`src/rtl/switch_ingress_buffer.sv`:
```
// Store-and-forward ingress buffer: only complete packets reach the switch port; overflowing or restarted packets are dropped whole.
// Optional drop counter port and logic enabled by defining SWITCH_INGRESS_DROP_CNT_EN.
module switch_ingress_buffer #(
    parameter int DATA_W = 8,
    parameter int DEPTH  = 64
) (
    input  logic                     clk,
    input  logic                     rst,
    input  logic                     wrValid,
    input  logic [DATA_W-1:0]        wrData,
    input  logic                     wrSop,
    input  logic                     wrEop,
    input  logic                     stall,
    output logic [DATA_W-1:0]        outData,
    output logic                     outSop,
    output logic                     outEop,
    output logic                     outValid,
    output logic [$clog2(DEPTH):0]   pktCount
`ifdef SWITCH_INGRESS_DROP_CNT_EN
    ,
    output logic [15:0]              dropCount
`endif
);

    localparam int AW = $clog2(DEPTH);
    localparam int PW = AW + 1;

    typedef enum logic [1:0] {W_IDLE, W_WRITE, W_DISCARD} wr_state_t;
    typedef enum logic       {R_IDLE, R_SEND} rd_state_t;

    wr_state_t          wr_state, wr_state_next;
    rd_state_t          rd_state, rd_state_next;
    logic [PW-1:0]      wr_ptr, wr_ptr_next, commit_ptr, commit_ptr_next, rd_ptr;
    logic [PW-1:0]      wr_addr;
    logic               mem_we, commit, drop, full;
    logic               load, go_idle, eop_done;
    logic [DATA_W+1:0]  mem [DEPTH];
    logic [DATA_W+1:0]  head;

    assign full = (wr_ptr - rd_ptr) == PW'(DEPTH);
    assign head = mem[rd_ptr[AW-1:0]];

    // Write side: decide where (and whether) the incoming word lands.
    always_comb begin
        // NOTE: every always_comb output gets a default first so no latch is inferred.
        wr_state_next   = wr_state;
        wr_ptr_next     = wr_ptr;
        commit_ptr_next = commit_ptr;
        wr_addr         = wr_ptr;
        mem_we          = 1'b0;
        commit          = 1'b0;
        drop            = 1'b0;
        if (wrValid) begin
            if (full) begin
                wr_ptr_next   = commit_ptr;
                drop          = wrSop || (wr_state == W_WRITE);
                wr_state_next = wrEop ? W_IDLE : W_DISCARD;
            end else begin
                case (wr_state)
                    W_WRITE: begin
                        mem_we = 1'b1;
                        if (wrSop) begin
                            wr_addr = commit_ptr;
                            drop    = 1'b1;
                        end
                        commit        = wrEop;
                        wr_state_next = wrEop ? W_IDLE : W_WRITE;
                    end
                    default: begin
                        if (wrSop) begin
                            mem_we        = 1'b1;
                            commit        = wrEop;
                            wr_state_next = wrEop ? W_IDLE : W_WRITE;
                        end else if (wrEop) begin
                            wr_state_next = W_IDLE;
                        end
                    end
                endcase
                if (mem_we) wr_ptr_next = wr_addr + PW'(1);
                if (commit) commit_ptr_next = wr_addr + PW'(1);
            end
        end
    end

    // NOTE: storage array has no reset; only committed entries are ever read.
    always_ff @(posedge clk) begin
        if (mem_we) mem[wr_addr[AW-1:0]] <= {wrSop, wrEop, wrData};
    end

    // NOTE: sequential state uses non-blocking assignments only.
    always_ff @(posedge clk or posedge rst) begin
        if (rst) begin
            wr_state   <= W_IDLE;
            wr_ptr     <= '0;
            commit_ptr <= '0;
        end else begin
            wr_state   <= wr_state_next;
            wr_ptr     <= wr_ptr_next;
            commit_ptr <= commit_ptr_next;
        end
    end

    // Read side: only packets already counted are loaded, so a word is never read on its write edge.
    always_comb begin
        rd_state_next = rd_state;
        load          = 1'b0;
        go_idle       = 1'b0;
        eop_done      = 1'b0;
        case (rd_state)
            R_IDLE: begin
                if (pktCount != '0) begin
                    load          = 1'b1;
                    rd_state_next = R_SEND;
                end
            end
            default: begin
                if (outValid && !stall) begin
                    if (outEop) begin
                        eop_done = 1'b1;
                        if (pktCount > PW'(1)) begin
                            load = 1'b1;
                        end else begin
                            go_idle       = 1'b1;
                            rd_state_next = R_IDLE;
                        end
                    end else begin
                        load = 1'b1;
                    end
                end
            end
        endcase
    end

    always_ff @(posedge clk or posedge rst) begin
        if (rst) begin
            rd_state <= R_IDLE;
            rd_ptr   <= '0;
            outData  <= '0;
            outSop   <= 1'b0;
            outEop   <= 1'b0;
            outValid <= 1'b0;
            pktCount <= '0;
        end else begin
            rd_state <= rd_state_next;
            if (load) begin
                {outSop, outEop, outData} <= head;
                outValid <= 1'b1;
                rd_ptr   <= rd_ptr + PW'(1);
            end else if (go_idle) begin
                outData  <= '0;
                outSop   <= 1'b0;
                outEop   <= 1'b0;
                outValid <= 1'b0;
            end
            case ({commit, eop_done})
                2'b10:   pktCount <= pktCount + PW'(1);
                2'b01:   pktCount <= pktCount - PW'(1);
                default: pktCount <= pktCount;
            endcase
        end
    end

`ifdef SWITCH_INGRESS_DROP_CNT_EN
    always_ff @(posedge clk or posedge rst) begin
        if (rst) begin
            dropCount <= '0;
        end else if (drop && dropCount != 16'hFFFF) begin
            dropCount <= dropCount + 16'd1;
        end
    end
`else
    logic unused_drop;
    assign unused_drop = drop;
`endif

endmodule
```
`config.mk`:
```
export PLATFORM = ihp-sg13g2
export DESIGN_NAME = switch_ingress_buffer
export DESIGN_NICKNAME = d
export VERILOG_FILES = /design/src/rtl/switch_ingress_buffer.sv
export SDC_FILE = /design/constraint.sdc
export NUM_CORES = 1
export LEC_CHECK = 0
export ABC_AREA = 1
export BUFFER_PORTS_ARGS = -buffer_cell sg13g2_buf_4
export CAP_MARGIN = 20
export CORE_ASPECT_RATIO = 0.7
export CORE_UTILIZATION = 63
export DETAILED_ROUTE_END_ITERATION = 10
export PLACE_DENSITY = 0.81
export SYNTH_ARGS = -nofsm -noshare
export SYNTH_HDL_FRONTEND = slang
export SYNTH_SLANG_ARGS = --single-unit
export TNS_END_PERCENT = 10
```
`constraint.sdc`:
```
create_clock -name clk -period 2.1 [get_ports clk]
set_input_delay 0.21 -clock clk [delete_from_list [all_inputs] [get_ports clk]]
set_output_delay 0.21 -clock clk [all_outputs]
set_load 0.01 [all_outputs]
```
==> impl_metrics.env, run 1 <==
export IMPL_drt_wl_total_um=162000
export IMPL_antenna_found_initial=0
export IMPL_dpl_cell_area_mm2=0.0735
export IMPL_r2r_end="mem[42][4]"
export IMPL_reg2regPathDepth=18
export IMPL_ys_warn_count=1
export IMPL_irDropWorstVdd_mv=14.6
export IMPL_first_pass_iters=5
export IMPL_status="finished with violations"
export IMPL_cap_violations=0
export IMPL_relSlewSlack_pct=84.4
export IMPL_fin_nets=5633
export IMPL_dieArea_mm2=0.135
export IMPL_tns_ps=0
export IMPL_start_util_pct=63.4
export IMPL_hold_violations=0
export IMPL_fin_util_pct=72.6
export IMPL_clk_pin_slew_ps=30
export IMPL_grt_max_degree=17
export IMPL_clock_fmax_ghz=0.479
export IMPL_drv_fanout=1
export IMPL_numPlacedInstances=5485
export IMPL_clk_path_buf_depth=3
export IMPL_worst_clock_skew_ps=8.07
export IMPL_swShare_pct=28.7
export IMPL_die_w_um=431
export IMPL_p_switching_mw=14.7
export IMPL_grt_pass1_wl_um=242000
export IMPL_fin_crit_ps=2090
export IMPL_endpoint_kind="flip-flop"
export IMPL_remaining_drc_errors=0
export IMPL_syn_to_final_growth_pct=14.4
export IMPL_violations="max-fanout violations"
export IMPL_crit_start="rd_ptr[0]"
export IMPL_cts_tree="built"
export IMPL_routabilityCongestion=0.536
export IMPL_critPathMaxFanout=8
export IMPL_via_per_inst=6.06
export IMPL_synth_area_mm2=0.0693
export IMPL_synth_distinct_cells=31
export IMPL_rows=73
export IMPL_synth_seq_cells=682
export IMPL_r2r_setup_slack_ps=10
export IMPL_core_area_mm2=0.109
export IMPL_seqPwrFrac_pct=48.7
export IMPL_wire_per_inst_um=28.7
export IMPL_p_int_mw=36.5
export IMPL_postSynthCellCount=4558
export IMPL_finalPower_mw=51.2
export IMPL_min_period_over_period_pct=99.4
export IMPL_dp_hpwl_um=122000
export IMPL_num_io_pins=32
export IMPL_finalInstanceArea_mm2=0.0793
export IMPL_cts_sinks=682
export IMPL_worstPathArrival_ps=2300
export IMPL_stdcell_count=5628
export IMPL_p_per_area_mw_per_mm2=646
export IMPL_rsz0062_at_grt="true"
export IMPL_gr_total_overflow=0
export IMPL_maxSlewViolCount=0
export IMPL_avgSynthCellArea_um2=15.2
export IMPL_drive_gt1_share_pct=10.3
export IMPL_insertion_delay_ps=340
export IMPL_hold_path_class="in2reg"
export IMPL_ant_nets=0
export IMPL_cts_htree_levels=4
export IMPL_leakage_nw=2380
export IMPL_worstMarginPinSlew_ps=392
export IMPL_crit_end="mem[42][4]"
export IMPL_power_share_clock_pct=23.3
export IMPL_setup_viol_count_final=0
export IMPL_grt_total_usage_pct=15.2
export IMPL_grt_pass1_vias=33500
export IMPL_via_count=34100
export IMPL_drtIter0Drc=2412
export IMPL_crit_required_ps=2320
export IMPL_antenna_cells=0
export IMPL_dieHeight_um=312
export IMPL_cts_buffers=103
export IMPL_worst_setup_path_type="reg2reg"
export IMPL_nWellTaps=0
export IMPL_root_buffer="buf_16"
export IMPL_ys_seq_area_share_pct=48.2
export IMPL_r2r_start="rd_ptr[0]"
export IMPL_comb_power_share_pct=28.0
export IMPL_start_kind="flip-flop"
export IMPL_port_buffers=31
per-layer routing:
metal,GRT usage (%),routed length (um),vias up
Metal3,26.3,76200,1679
Metal1,-,-,16800
Metal2,34.4,73100,15600
Metal4,0.558,11400,75
Metal5,0.119,996,-
metrics by stage:
stage	setup slack, ps	hold slack (ps)
global placement	27.8	272
CTS	1.08	35.3
detailed placement	-78.6	276
floorplan	492	262
global route	-105	35.8
finish	12.0	89.8
flip-flops by register name, summed over array words and instances, names as in the netlist, 2 cells and up:
name        flops
mem           640
outData         8
commit_ptr      7
pktCount        7
rd_ptr          7
wr_ptr          7
wr_state        2
kinds of logic after synthesis:
| group | after synthesis | share of synthesized area, % |
|---|---|---|
| other | 1 | 0.0105 |
| AND/OR/NAND/NOR | 3075 | 36.7 |
| XOR/XNOR | 21 | 0.440 |
| AO/OA/AOI/OAI | 251 | 3.33 |
| buffers and inverters | 526 | 11.2 |
| flip-flops | 682 | 48.2 |
| multiplexers | 2 | 0.0524 |
worst min path at each step:
stage	from	to	depth (start not counted)	slack [ps]
finish	wrData[3]	mem[17][3]	3	90
global route	wrData[3]	mem[19][3]	3	40
CTS	wrData[3]	mem[19][3]	3	40
detailed placement	mem[28][7]	mem[28][7]	2	280
global placement	mem[44][3]	mem[44][3]	2	270
floorplan	mem[0][1]	mem[0][1]	2	260
worst max-delay path, cell delays in order, from the launching register on:
cell and delay, ps:
dfrbpq_1 250, inv_2 60, nor2_1 120, nor2_2 60
nand2_1 50, nor2_2 40, nand2_2 50, nand2_2 90
buf_4 120, o21ai_1 160, buf_1 120, nand2_2 70
nor2b_1 120, buf_2 160, buf_4 150, nand2_2 110
buf_2 130, nand2_1 40, nand2_1 50
power groups by stage:
stage / Clock [mW] / Sequential (mW) / Combinational (mW)
2_1_floorplan: 0 / 24.3 / 9.77
3_3_place_gp: 0 / 24.9 / 13.2
3_5_place_dp: 0 / 25.0 / 13.5
4_1_cts: 11.9 / 24.9 / 13.7
5_1_grt: 12.3 / 25.2 / 15.6
6_report: 11.9 / 24.9 / 14.3
cells in the mapped netlist (all sizes together):
cell type     n  area, um^2
a21o          1        12.7
a21oi       197        1790
a22oi        14         152
and2          2        18.1
buf         449        7330
dfrbpq      682       33400
inv          77         454
mux2          2        36.3
nand2      1643       12400
nand2b      263        2390
nand3      1060        9620
nand3b       13         165
nand4         3        32.7
nor2         58         446
nor2b        20         225
nor3         13         132
o21ai        39         354
tiehi         1        7.26
xnor2        17         247
xor2          4        58.1
timing repair:
| item | CTS | global route |
|---|---|---|
| gates cloned | 0 | 0 |
| hold buffers | 0 | 0 |
| gates resized for setup | 5 | 75 |
| pin swaps | 2 | 12 |
| endpoints found under the setup margin | 146 | 627 |
| setup buffers | 6 | 23 |
cells in the final DEF, fill, tap and decap left out, types with 7 or more instances in the layout:
cell	netlist	layout
buf_1	155	472
tiehi	1	640
a21oi_1	197	197
nand2_2	131	138
nor3_1	11	9
buf_4	70	82
dfrbpq_1	682	680
inv_1	70	70
nand3b_1	13	13
nor2b_2	12	13
xnor2_1	17	17
o21ai_1	39	39
nor2_2	7	7
nor2b_1	8	7
a22oi_1	14	14
nor2_1	51	51
nand2_1	1512	1505
buf_2	53	147
nand3_1	1060	1060
buf_16	31	114
nand2b_1	263	263
buf_8	140	65
area by class of cell:
class / instances / area (um^2)
Sequential cell: 682 / 33400
Clock buffer: 114 / 5170
Multi-Input combinational cell: 3349 / 28100
Fill cell: 4923 / 30000
Inverter: 77 / 454
Tie cell: 640 / 4640
Timing Repair Buffer: 766 / 7480
Power figures use the tool's default switching activity.
==> run 2: changes to the inputs <==
ABC_AREA = not set   (was 1)
CORE_UTILIZATION = 62   (was 63)
PLACE_DENSITY = 0.8   (was 0.81)
==> impl_metrics.env, run 2 <==
export IMPL_setup_viol_count_final=0
export IMPL_synth_top_cell_by_area="dfrbpq_1"
export IMPL_synth_seq_cells=682
export IMPL_yosysMostFrequentCell="mux2_1"
export IMPL_r2r_start="wr_state[1]"
export IMPL_cts_buffers=103
export IMPL_die_w_um=407
export IMPL_crit_start="wr_state[1]"
export IMPL_place_ws_ps=43.6
export IMPL_grt_pass1_vias=22900
export IMPL_worstPathArrival_ps=2250
export IMPL_min_period_over_period_pct=97.1
export IMPL_postSynthCellCount=2400
export IMPL_cts_sinks=682
export IMPL_wire_per_inst_um=36.3
export IMPL_cp_slowest_stage_delay_ps=350
export IMPL_mostFrequentLayoutCells="mux2_1 (711), dfrbpq_1 (682), tiehi (640)"
export IMPL_clock_fmax_ghz=0.491
export IMPL_maxSlewViolCount=0
export IMPL_min_delay_start="wrData[4]"
export IMPL_leakage_nw=2090
export IMPL_cts_htree_levels=4
export IMPL_grt_max_degree=17
export IMPL_grt_pass1_wl_um=179000
export IMPL_violations="max-fanout violations"
export IMPL_nWellTaps=0
export IMPL_first_pass_iters=5
export IMPL_crit_required_ps=2310
export IMPL_synth_area_mm2=0.0600
export IMPL_ys_warn_count=1
export IMPL_drive_gt1_share_pct=9.21
export IMPL_tns_ps=0
export IMPL_core_area_mm2=0.0955
export IMPL_path_cells="nand3b_1, buf_2, buf_1, nor2_1, a21oi_2, nand3b_1, buf_2, nor3_2, buf_4, mux2_1"
export IMPL_start_util_pct=62.9
export IMPL_rows=68
export IMPL_top_usage_layer="Metal2"
export IMPL_status="finished with violations"
export IMPL_drv_fanout=1
export IMPL_endpoint_kind="flip-flop"
export IMPL_routabilityCongestion=0.547
export IMPL_cts_tree="built"
export IMPL_worst_clock_skew_ps=12.1
export IMPL_dieArea_mm2=0.120
export IMPL_rsz0062_at_grt="false"
export IMPL_root_buffer="buf_16"
export IMPL_critPathBufInv=4
export IMPL_synth_distinct_cells=39
export IMPL_hold_buffers=0
export IMPL_relSlewSlack_pct=80.3
export IMPL_largest_reg_flops=640
export IMPL_num_io_pins=32
export IMPL_via_per_inst=6.41
export IMPL_hold_path_class="in2reg"
export IMPL_irDropWorstVdd_mv=17.2
export IMPL_antenna_cells=0
export IMPL_dieHeight_um=295
export IMPL_ff_latch_area_mm2=0.0334
export IMPL_gr_total_overflow=0
export IMPL_drt_wl_total_um=119000
export IMPL_final_common_cell="mux2_1"
export IMPL_fin_nets=3294
export IMPL_p_per_area_mw_per_mm2=691
export IMPL_start_kind="flip-flop"
export IMPL_cp_slowest_cell="nor3_2"
export IMPL_ys_flop_type="dfrbpq_1"
export IMPL_synth_top_cells_by_area="dfrbpq_1 (56%), mux2_1 (22%), mux4_1 (8.1%)"
export IMPL_port_buffers=31
export IMPL_cp_top_family="buffers and inverters"
export IMPL_use_metal2_pct=27.6
export IMPL_grtUsagemetal3_pct=22.9
export IMPL_cap_violations=0
export IMPL_worstMarginPinSlew_ps=494
export IMPL_grt_total_usage_pct=12.7
export IMPL_worst_slack_ps=61.3
export IMPL_drtIter0Drc=1027
export IMPL_syn_to_final_growth_pct=17.8
export IMPL_ant_nets=0
export IMPL_fin_crit_ps=2040
export IMPL_clk_path_buf_depth=3
export IMPL_ys_seq_area_share_pct=55.6
export IMPL_netlist_area_leader_share_pct=55.6
export IMPL_remaining_drc_errors=0
export IMPL_antenna_found_initial=0
export IMPL_via_count=21100
export IMPL_insertion_delay_ps=340
export IMPL_critPathMaxFanout=8
export IMPL_multi_input_area_mm2=0.0236
export IMPL_hold_violations=0
export IMPL_finalPower_mw=48.9
export IMPL_avgSynthCellArea_um2=25.0
export IMPL_grt_util_metal4_pct=0.473
export IMPL_dp_hpwl_um=90000
export IMPL_clk_pin_slew_ps=30
export IMPL_netlist_top_cells_count="mux2_1 (712), dfrbpq_1 (682), mux4_1 (128), buf_1 (118), nand2b_1 (97)"
export IMPL_worst_setup_path_type="reg2reg"
export IMPL_fillers=3647
==> run 2: changes by cell type in the layout (fill, tap and decap cells not counted), sizes merged, moves of 31 or more <==
cell / change
a21oi: -175
a221oi: +31
buf: -357
inv: -62
mux2: +710
mux4: +128
nand2: -1582
nand2b: -166
nand3: -1021
o21ai: +45
==> run 2: path summary, 6_finish.rpt <==
| path | end | slack (ps) | cells after the start |
|---|---|---|---|
| setup / recovery | mem[48][1] | 60 | 10 |
| hold / removal | mem[33][4] | 100 | 2 |
| setup reg to reg | mem[48][1] | 60 | 10 |
| hold reg to reg | rd_ptr[6] | 300 | 1 |
| max in group asynchronous | rd_ptr[4] | 1410 | 4 |
| min in group asynchronous | pktCount[5] | 170 | 2 |
==> run 2: area by class of cell <==
cell class | instances | area share [%]
Timing Repair Buffer | 409 | 5.40
Clock buffer | 114 | 7.31
Inverter | 15 | 0.118
Tie cell | 640 | 6.56
Multi-Input combinational cell | 1429 | 33.4
Sequential cell | 682 | 47.2
==> run 2: layer usage <==
layer	routed length, um	vias up
Metal4	3920	34
Metal3	58700	561
Metal1	-	10500
Metal5	329	-
Metal2	56400	10000
==> run 2: timing repair <==
item	4_1_cts	5_1_grt
resized for setup	0	14
setup buffers	0	2
setup endpoints to repair	0	61
==> run 2: through the flow <==
stage / hold WS (ps) / cells / utilization (%) / cell area (um^2)
floorplan: 266 / 3039 / - / 64700
global placement: 285 / 3173 / 68.6 / 65500
detailed placement: 287 / 3173 / 68.6 / 65500
CTS: 43.5 / 3287 / 74.0 / 70700
global route: 53.2 / 3289 / 74.1 / 70800
finish: 101 / 3289 / 74.1 / 70800
==> run 2: cells by family after synthesis <==
group	after synthesis	share of synthesized area [%]
flops	682	55.6
mux	840	29.6
buf+inv	288	5.03
simple gates	375	5.73
compound gates	188	3.32
xor+xnor	26	0.628
other cells	1	0.0121
==> run 2: power breakdown <==
part / total (mW) / switching (mW) / internal [mW]
registers: 24.7 / 1.56 / 23.1
logic: 12.4 / 5.53 / 6.88
clock network: 11.8 / 3.96 / 7.87
total: 48.9 / 11.0 / 37.8
==> run 3: changes to the inputs <==
ABC_CLOCK_PERIOD_IN_PS = 2100   (was not set)
REMOVE_ABC_BUFFERS = 1   (was not set)
==> impl_metrics.env, run 3 (synthesized netlist as in run 2, its figures left out) <==
export IMPL_status="finished with violations"
export IMPL_violations="max-fanout violations"
export IMPL_cp_slowest_cell="nand3_1"
export IMPL_dieHeight_um=295
export IMPL_via_per_inst=6.44
export IMPL_hold_violations=0
export IMPL_comb_power_share_pct=24.9
export IMPL_core_area_mm2=0.0955
export IMPL_nWellTaps=0
export IMPL_maxSlewViolCount=0
export IMPL_drt_wl_total_um=119000
export IMPL_finalPower_mw=48.6
export IMPL_grt_pass1_wl_um=178000
export IMPL_rsz0062_at_grt="true"
export IMPL_cts_htree_levels=4
export IMPL_clk_pin_slew_ps=30
export IMPL_worst_slack_ps=94.1
export IMPL_worst_setup_path_type="reg2reg"
export IMPL_mostFrequentLayoutCells="mux2_1 (710), dfrbpq_1 (681), tiehi (640)"
export IMPL_worstMarginPinSlew_ps=599
export IMPL_worstPathArrival_ps=2220
export IMPL_drv_fanout=1
export IMPL_fillers=3633
export IMPL_antenna_cells=0
export IMPL_cts_sinks=682
export IMPL_largest_reg_flops=640
export IMPL_leakage_nw=2120
export IMPL_num_io_pins=32
export IMPL_critPathMaxFanout=8
export IMPL_grt_max_degree=17
export IMPL_tns_ps=0
export IMPL_fin_crit_ps=2010
export IMPL_die_w_um=407
export IMPL_swShare_pct=22.5
export IMPL_p_per_area_mw_per_mm2=690
export IMPL_wire_per_inst_um=36.6
export IMPL_root_buffer="buf_16"
export IMPL_cp_slowest_stage_delay_ps=290
export IMPL_power_share_clock_pct=24.3
export IMPL_min_period_over_period_pct=95.5
export IMPL_cts_tree="built"
export IMPL_drtIter0Drc=1052
export IMPL_routabilityCongestion=0.546
export IMPL_endpoint_kind="flip-flop"
export IMPL_path_cells="xor2_1, nor4_2, buf_1, nand2_1, a22oi_1, buf_2, nand3_1, buf_8, mux2_1"
export IMPL_insertion_delay_ps=340
export IMPL_seqPwrFrac_pct=50.8
export IMPL_ant_nets=0
export IMPL_port_buffers=31
export IMPL_worst_clock_skew_ps=12.4
export IMPL_critPathBufInv=3
export IMPL_antenna_found_initial=0
export IMPL_place_ws_ps=-31.7
export IMPL_setup_viol_count_final=0
export IMPL_p_switching_mw=10.9
export IMPL_irDropWorstVdd_mv=14.7
export IMPL_relSlewSlack_pct=76.1
export IMPL_crit_required_ps=2310
export IMPL_clk_path_buf_depth=3
export IMPL_cp_top_family="simple AND/OR/NAND/NOR gates"
export IMPL_dieArea_mm2=0.120
export IMPL_hold_path_class="in2reg"
export IMPL_final_common_cell="mux2_1"
export IMPL_fin_nets=3260
export IMPL_first_pass_iters=5
export IMPL_rows=68
export IMPL_start_util_pct=62.9
export IMPL_start_kind="flip-flop"
export IMPL_p_int_mw=37.6
export IMPL_remaining_drc_errors=0
export IMPL_grt_total_usage_pct=12.7
export IMPL_via_count=21000
export IMPL_clock_fmax_ghz=0.499
export IMPL_drive_gt1_share_pct=8.69
export IMPL_cts_buffers=103
export IMPL_syn_to_final_growth_pct=17.3
export IMPL_grt_pass1_vias=22800
export IMPL_cap_violations=0
export IMPL_gr_total_overflow=0
export IMPL_dp_hpwl_um=90200
run 3: cell types whose count changed in the layout (fill, tap and decap cells not counted), moves of 3 or more:
cell	before	now
buf_1	250	235
buf_2	81	71
buf_4	65	54
buf_8	12	15
nand2b_1	94	97
nand2b_2	3	0
run 3: metrics by stage:
stage / instances / instance area, um^2 / util (%) / hold WS [ps]
2_1_floorplan: 2766 / 61700 / - / 266
3_3_place_gp: 3137 / 65200 / 68.2 / 289
3_5_place_dp: 3137 / 65200 / 68.2 / 297
4_1_cts: 3251 / 70400 / 73.7 / 30.1
5_1_grt: 3255 / 70400 / 73.7 / 36.1
6_report: 3255 / 70400 / 73.7 / 74.8
run 3: final cells by class:
cell class	count	area (um^2)	share of cell area, %
repair buffers	375	3490	4.95
tie cells	640	4640	6.60
clock buffers	114	5170	7.34
flip-flops and latches	682	33400	47.4
inverters	15	83.5	0.119
multi-input cells	1429	23600	33.5
run 3: repair_timing:
action                                  CTS  global route
endpoints found under the hold margin     0             0
endpoints found under the setup margin    1            91
pin swaps                                 1             4
setup buffers                             0             4
hold buffers                              0             0
resized for setup                         2            14
run 3: worst reg2reg max path: stages, from the launching register on:
cell and delay [ps]:
dfrbpq_1 220, xor2_1 130, nor4_2 200, buf_1 180, nand2_1 210, a22oi_1 130, buf_2 200, nand3_1 290
buf_8 180, mux2_1 140
run 3: routing by layer:
metal	vias up	GRT usage [%]	routed length, um
Metal1	10400	-	-
Metal5	-	0.226	749
Metal4	44	0.390	3280
Metal3	514	22.4	57200
Metal2	9996	28.2	57900
run 3: path summary, 6_finish.rpt:
check | start | end | depth (start not counted) | slack (ps)
worst max-delay path | wr_ptr[1] | mem[57][3] | 9 | 90
worst min-delay path | wrValid | wr_state[0] | 2 | 70
worst max register to register | wr_ptr[1] | mem[57][3] | 9 | 90
worst min register to register | wr_state[0] | wr_state[0] | 2 | 300
max in group asynchronous | rst | rd_ptr[2] | 4 | 1300
min in group asynchronous | rst | commit_ptr[4] | 2 | 250
run 3: power groups by stage:
stage          combinational (mW)  sequential (mW)  clock (mW)
2_1_floorplan                9.08             24.9           0
3_3_place_gp                 11.6             24.6           0
3_5_place_dp                 11.8             24.8           0
4_1_cts                      11.9             24.6        11.8
5_1_grt                      12.8             24.9        12.3
6_report                     12.1             24.7        11.8
